`src/rtl/refresh_scheduler.sv`:
```
// refresh_scheduler: tREFI tick generator with postponed-refresh credit tracking.
// Optional pull-in of refreshes while idle is enabled by defining REFRESH_PULLIN_EN.
module refresh_scheduler #(
  parameter int C_TREFI_WIDTH = 16,
  parameter int C_MAX_POSTPONE = 8
) (
  input  logic                     core_clk,
  input  logic                     core_srst,
  input  logic                     enable,
  input  logic [C_TREFI_WIDTH-1:0] trefi,
  input  logic                     ref_ack,
  input  logic                     idle,
  output logic                     ref_req,
  output logic                     ref_urgent,
  output logic [3:0]               pending,
  output logic                     overflow
);
  typedef enum logic {DIS, RUN} state_t;
  localparam logic [3:0] MAX = 4'(C_MAX_POSTPONE);
  localparam logic [3:0] MAX_M1 = 4'(C_MAX_POSTPONE - 1);
  state_t state, state_n;
  logic [C_TREFI_WIDTH-1:0] timer, reload;
  logic run, tick, acc, pull_req, pull_use;
  always_comb begin
    state_n = enable ? RUN : DIS;
    run = state == RUN;
    reload = trefi == '0 ? '0 : trefi - C_TREFI_WIDTH'(1);
    tick = run && timer == '0 && trefi != '0;
    ref_req = run && (pending != '0 || pull_req);
    ref_urgent = run && pending >= MAX_M1;
    acc = ref_req && ref_ack;
  end
`ifdef REFRESH_PULLIN_EN
  logic [3:0] pullin;
  assign pull_req = pending == '0 && idle && pullin < MAX;
  assign pull_use = pullin != '0;
  // A tick repays an earlier pull-in before it creates a new postponed credit.
  always_ff @(posedge core_clk) begin
    if (core_srst) pullin <= '0;
    else if (tick && !acc && pullin != '0) pullin <= pullin - 4'd1;
    else if (acc && !tick && pending == '0) pullin <= pullin + 4'd1;
  end
`else
  logic unused_idle;
  assign unused_idle = idle;
  assign pull_req = 1'b0;
  assign pull_use = 1'b0;
`endif
  always_ff @(posedge core_clk) begin
    if (core_srst) begin
      state <= DIS;
      timer <= '0;
      pending <= '0;
      overflow <= 1'b0;
    end else begin
      state <= state_n;
      timer <= (!run || timer == '0) ? reload : timer - C_TREFI_WIDTH'(1);
      if (tick && !acc && !pull_use) begin
        if (pending == MAX) overflow <= 1'b1;
        else pending <= pending + 4'd1;
      end else if (acc && !tick && pending != '0) pending <= pending - 4'd1;
    end
  end
endmodule

```
`config.mk`:
```
export PLATFORM = ihp-sg13g2
export DESIGN_NAME = refresh_scheduler
export DESIGN_NICKNAME = d
export VERILOG_FILES = /design/src/rtl/refresh_scheduler.sv
export SDC_FILE = /design/constraint.sdc
export NUM_CORES = 1
export LEC_CHECK = 0
export ABC_AREA = 1
export BUFFER_PORTS_ARGS = -buffer_cell sg13g2_buf_4
export CAP_MARGIN = 25
export CORE_UTILIZATION = 47
export CTS_BUF_LIST = sg13g2_buf_8
export DETAILED_ROUTE_END_ITERATION = 8
export GPL_ROUTABILITY_DRIVEN = 0
export PLACE_DENSITY = 0.72
export REMOVE_ABC_BUFFERS = 1
export SLEW_MARGIN = 25
export SYNTH_ARGS = -nofsm -noshare
export SYNTH_HDL_FRONTEND = slang
export SYNTH_SLANG_ARGS = --single-unit
export TNS_END_PERCENT = 1
```
`constraint.sdc`:
```
create_clock -name core_clk -period 1.9 [get_ports core_clk]
set_input_delay 0.19 -clock core_clk [delete_from_list [all_inputs] [get_ports core_clk]]
set_output_delay 0.19 -clock core_clk [all_outputs]
set_load 0.02 [all_outputs]
```
==> flow_summary.yaml <==
status:
  outcome: "complete, no violations"
min_path:
  hold_path_class: "in2reg"
  hold_path_depth: 2
worst_setup_path:
  max_stage_delay_ps: 190
  cp.required_ps: 1930
  reg2reg_depth: 17
  crit_chain: "nor2_2 > nand3_1 > nor3_2 > nand3_1 > nor3_2 > nand3_1 > nor2_2 > nand4_1 > buf_4 > nor2_2 > buf_1 > nand3_1 > a21oi_2 > buf_1 > nor2_2 > nor2_2 > nor2b_1"
  cpMostUsedCell: "nor2_2"
  crit_slowest_cell: "dfrbpq_2"
  path_depth: 17
  crit_path_end_kind: "flip-flop"
  critPathBufInv: 3
  worst-path-max-fanout: 3
  start_kind: "flip-flop"
  cp_top_family: "simple AND/OR/NAND/NOR gates"
  crit_type: "reg2reg"
  arrival_ps: 1920
routing:
  routed_via_density: 4.89
  vias: 1398
  finalWirelength_um: 4750
  dr.pass1.iters: 4
  drt_iter0_drc: 36
  avgRoutedWirePerCell_um: 16.6
  ant_nets: 0
  drcViolationCount: 0
sta:
  skew_ps: 1.62
  max_freq_mhz: 530
  worst_pin_slew_ps: 236
  fin_crit_ps: 1890
  drv_fanout: 0
  hold_violations: 0
  rsz0062_at_grt: "true"
  setup_viol: 0
  post-route-period-util_pct: 99.4
  drv_slew: 0
  slew_headroom_pct: 90.6
clocking:
  cts_hold_buf: 0
  cts_sinks: 22
  numCtsBuffers: 5
  htreeDepth: 2
  cts-root-buf: "buf_8"
  clkLatencyLatePin_ps: 140
  cts_buffer_depth: 2
  cts_tree: "built"
  path_clk_slew_ps: 30
job:
  max-cap-violations: 0
global_routing:
  grt_max_degree: 9
  grt_first_pass_wirelength_um: 8020
  grt_overflow: 0
  grt_antenna_before_repair: 0
  track_usage_pct: 5.84
  grt_pass1_vias: 1507
die:
  die_y_um: 110
  die-area_um2: 12100
  die_x_um: 110
  tap_cells: 0
  core_um2: 5380
  std_cell_rows: 19
  start_util_pct: 49.4
  ios: 28
finish:
  finalNetCount: 307
  area_growth_pct: 35.3
  finish.utilization_pct: 66.8
  diodes: 0
  drive_above_1_share_pct: 21.0
power_and_ir_drop:
  power_leakage_nw: 130
  finalPower_w: 0.00114
  powerDensity_nw_per_um2: 317
  ir_drop_uv: 3160
synthesis:
  yosysWarnings: 1
  synth.avg_cell_area_um2: 12.9
  synthCells: 206
  ys_seq_area_share_pct: 40.6
  syn_area_um2: 2650
  ys_seq_elements: 22
  ys_types: 25
placed_design:
  post-dp-hpwl_um: 3780
  port_buffers: 26
-- worst reg2reg max path: stages (launching register included) --
cell	delay, ps
dfrbpq_2	190
nor2_2	60
nand3_1	120
nor3_2	120
nand3_1	140
nor3_2	130
nand3_1	140
nor2_2	80
nand4_1	90
buf_4	110
nor2_2	90
buf_1	90
nand3_1	100
a21oi_2	100
buf_1	90
nor2_2	30
nor2_2	50
nor2b_1	40
-- per-stage QoR --
stage	hold WS [ps]	worst slack, ps	setup TNS [ps]	cells	cell area (um^2)
2_1_floorplan	243	-7.77	-7.91	224	2780
3_3_place_gp	288	-88.9	-244	276	3360
3_5_place_dp	292	-88.2	-213	276	3360
4_1_cts	192	36.5	0	283	3490
5_1_grt	189	-179	-1190	286	3590
6_report	198	12.2	0	286	3590
-- area by class of cell --
type                            count  area, um^2
Inverter                           39         221
Fill cell                         294        1790
Clock buffer                        5         118
Sequential cell                    22        1080
Tie cell                           22         160
Multi-Input combinational cell    141        1380
Timing Repair Buffer               55         622
Clock inverter                      2        10.9
-- metal layers --
layer | GRT usage (%) | vias up | wire [um]
Metal5 | 0 | - | 0
Metal4 | 0 | 0 | 32
Metal3 | 9.19 | 8 | 2070
Metal2 | 14.9 | 573 | 2650
Metal1 | - | 817 | -
-- cell families after synthesis --
logic type	after synthesis	share of synthesized area [%]
AO/OA/AOI/OAI	52	18.7
AND/OR/NAND/NOR	78	25.4
XOR/XNOR	11	6.02
flip-flops	22	40.6
buffers and inverters	42	9.02
other	1	0.273
-- cells in the mapped netlist (all sizes together) --
master  count  area (um^2)
nor3        7         85.3
dfrbpq     22         1080
a21o        6         76.2
a22oi       1         10.8
nor4        1         10.9
buf         3         23.6
nand3b      1         12.7
nand2      25          189
a21oi      25          227
xor2        1         14.5
and2        4         36.3
inv        39          216
nor2b       8         72.6
tiehi       1         7.26
nand3       5         45.4
o21ai      20          181
nor2       22          171
xnor2      10          145
nand2b      1         9.07
nand4       4         43.5
-- what timing repair did --
item / 4_1_cts / 5_1_grt
endpoints found under the setup margin: 0 / 20
resized for setup: 0 / 19
setup buffers: 0 / 3
-- state kept, by name, summed over array words and instances, names as in the netlist --
register and cells:
overflow 1, pending 4, run 1, timer 16
-- power breakdown --
part	switching, W	total, W	internal, W
Sequential	0.0000106	0.000670	0.000660
Combinational	0.0000776	0.000148	0.0000706
Clock	0.000123	0.000320	0.000197
-- layout by cell type (no fill, tap or decap), types with 8 or more instances in the layout --
cell,synthesis,final
nor2_1,19,17
xnor2_1,10,10
nor2b_1,8,8
buf_1,2,24
dfrbpq_1,22,20
o21ai_1,20,20
inv_1,37,38
buf_4,0,28
tiehi,1,22
nand2_1,23,18
a21oi_1,25,22
-- path summary, 6_finish.rpt --
check,start,to,slack (ps)
max,timer[1]$_SDFF_PP0_,pending[2]$_SDFFE_PP0P_,10
min,enable,run$_SDFF_PP0_,200
max reg2reg,timer[1]$_SDFF_PP0_,pending[2]$_SDFFE_PP0P_,10
min reg2reg,overflow$_SDFFE_PP0P_,overflow$_SDFFE_PP0P_,300
No activity file was read; power rests on OpenSTA's default activity.
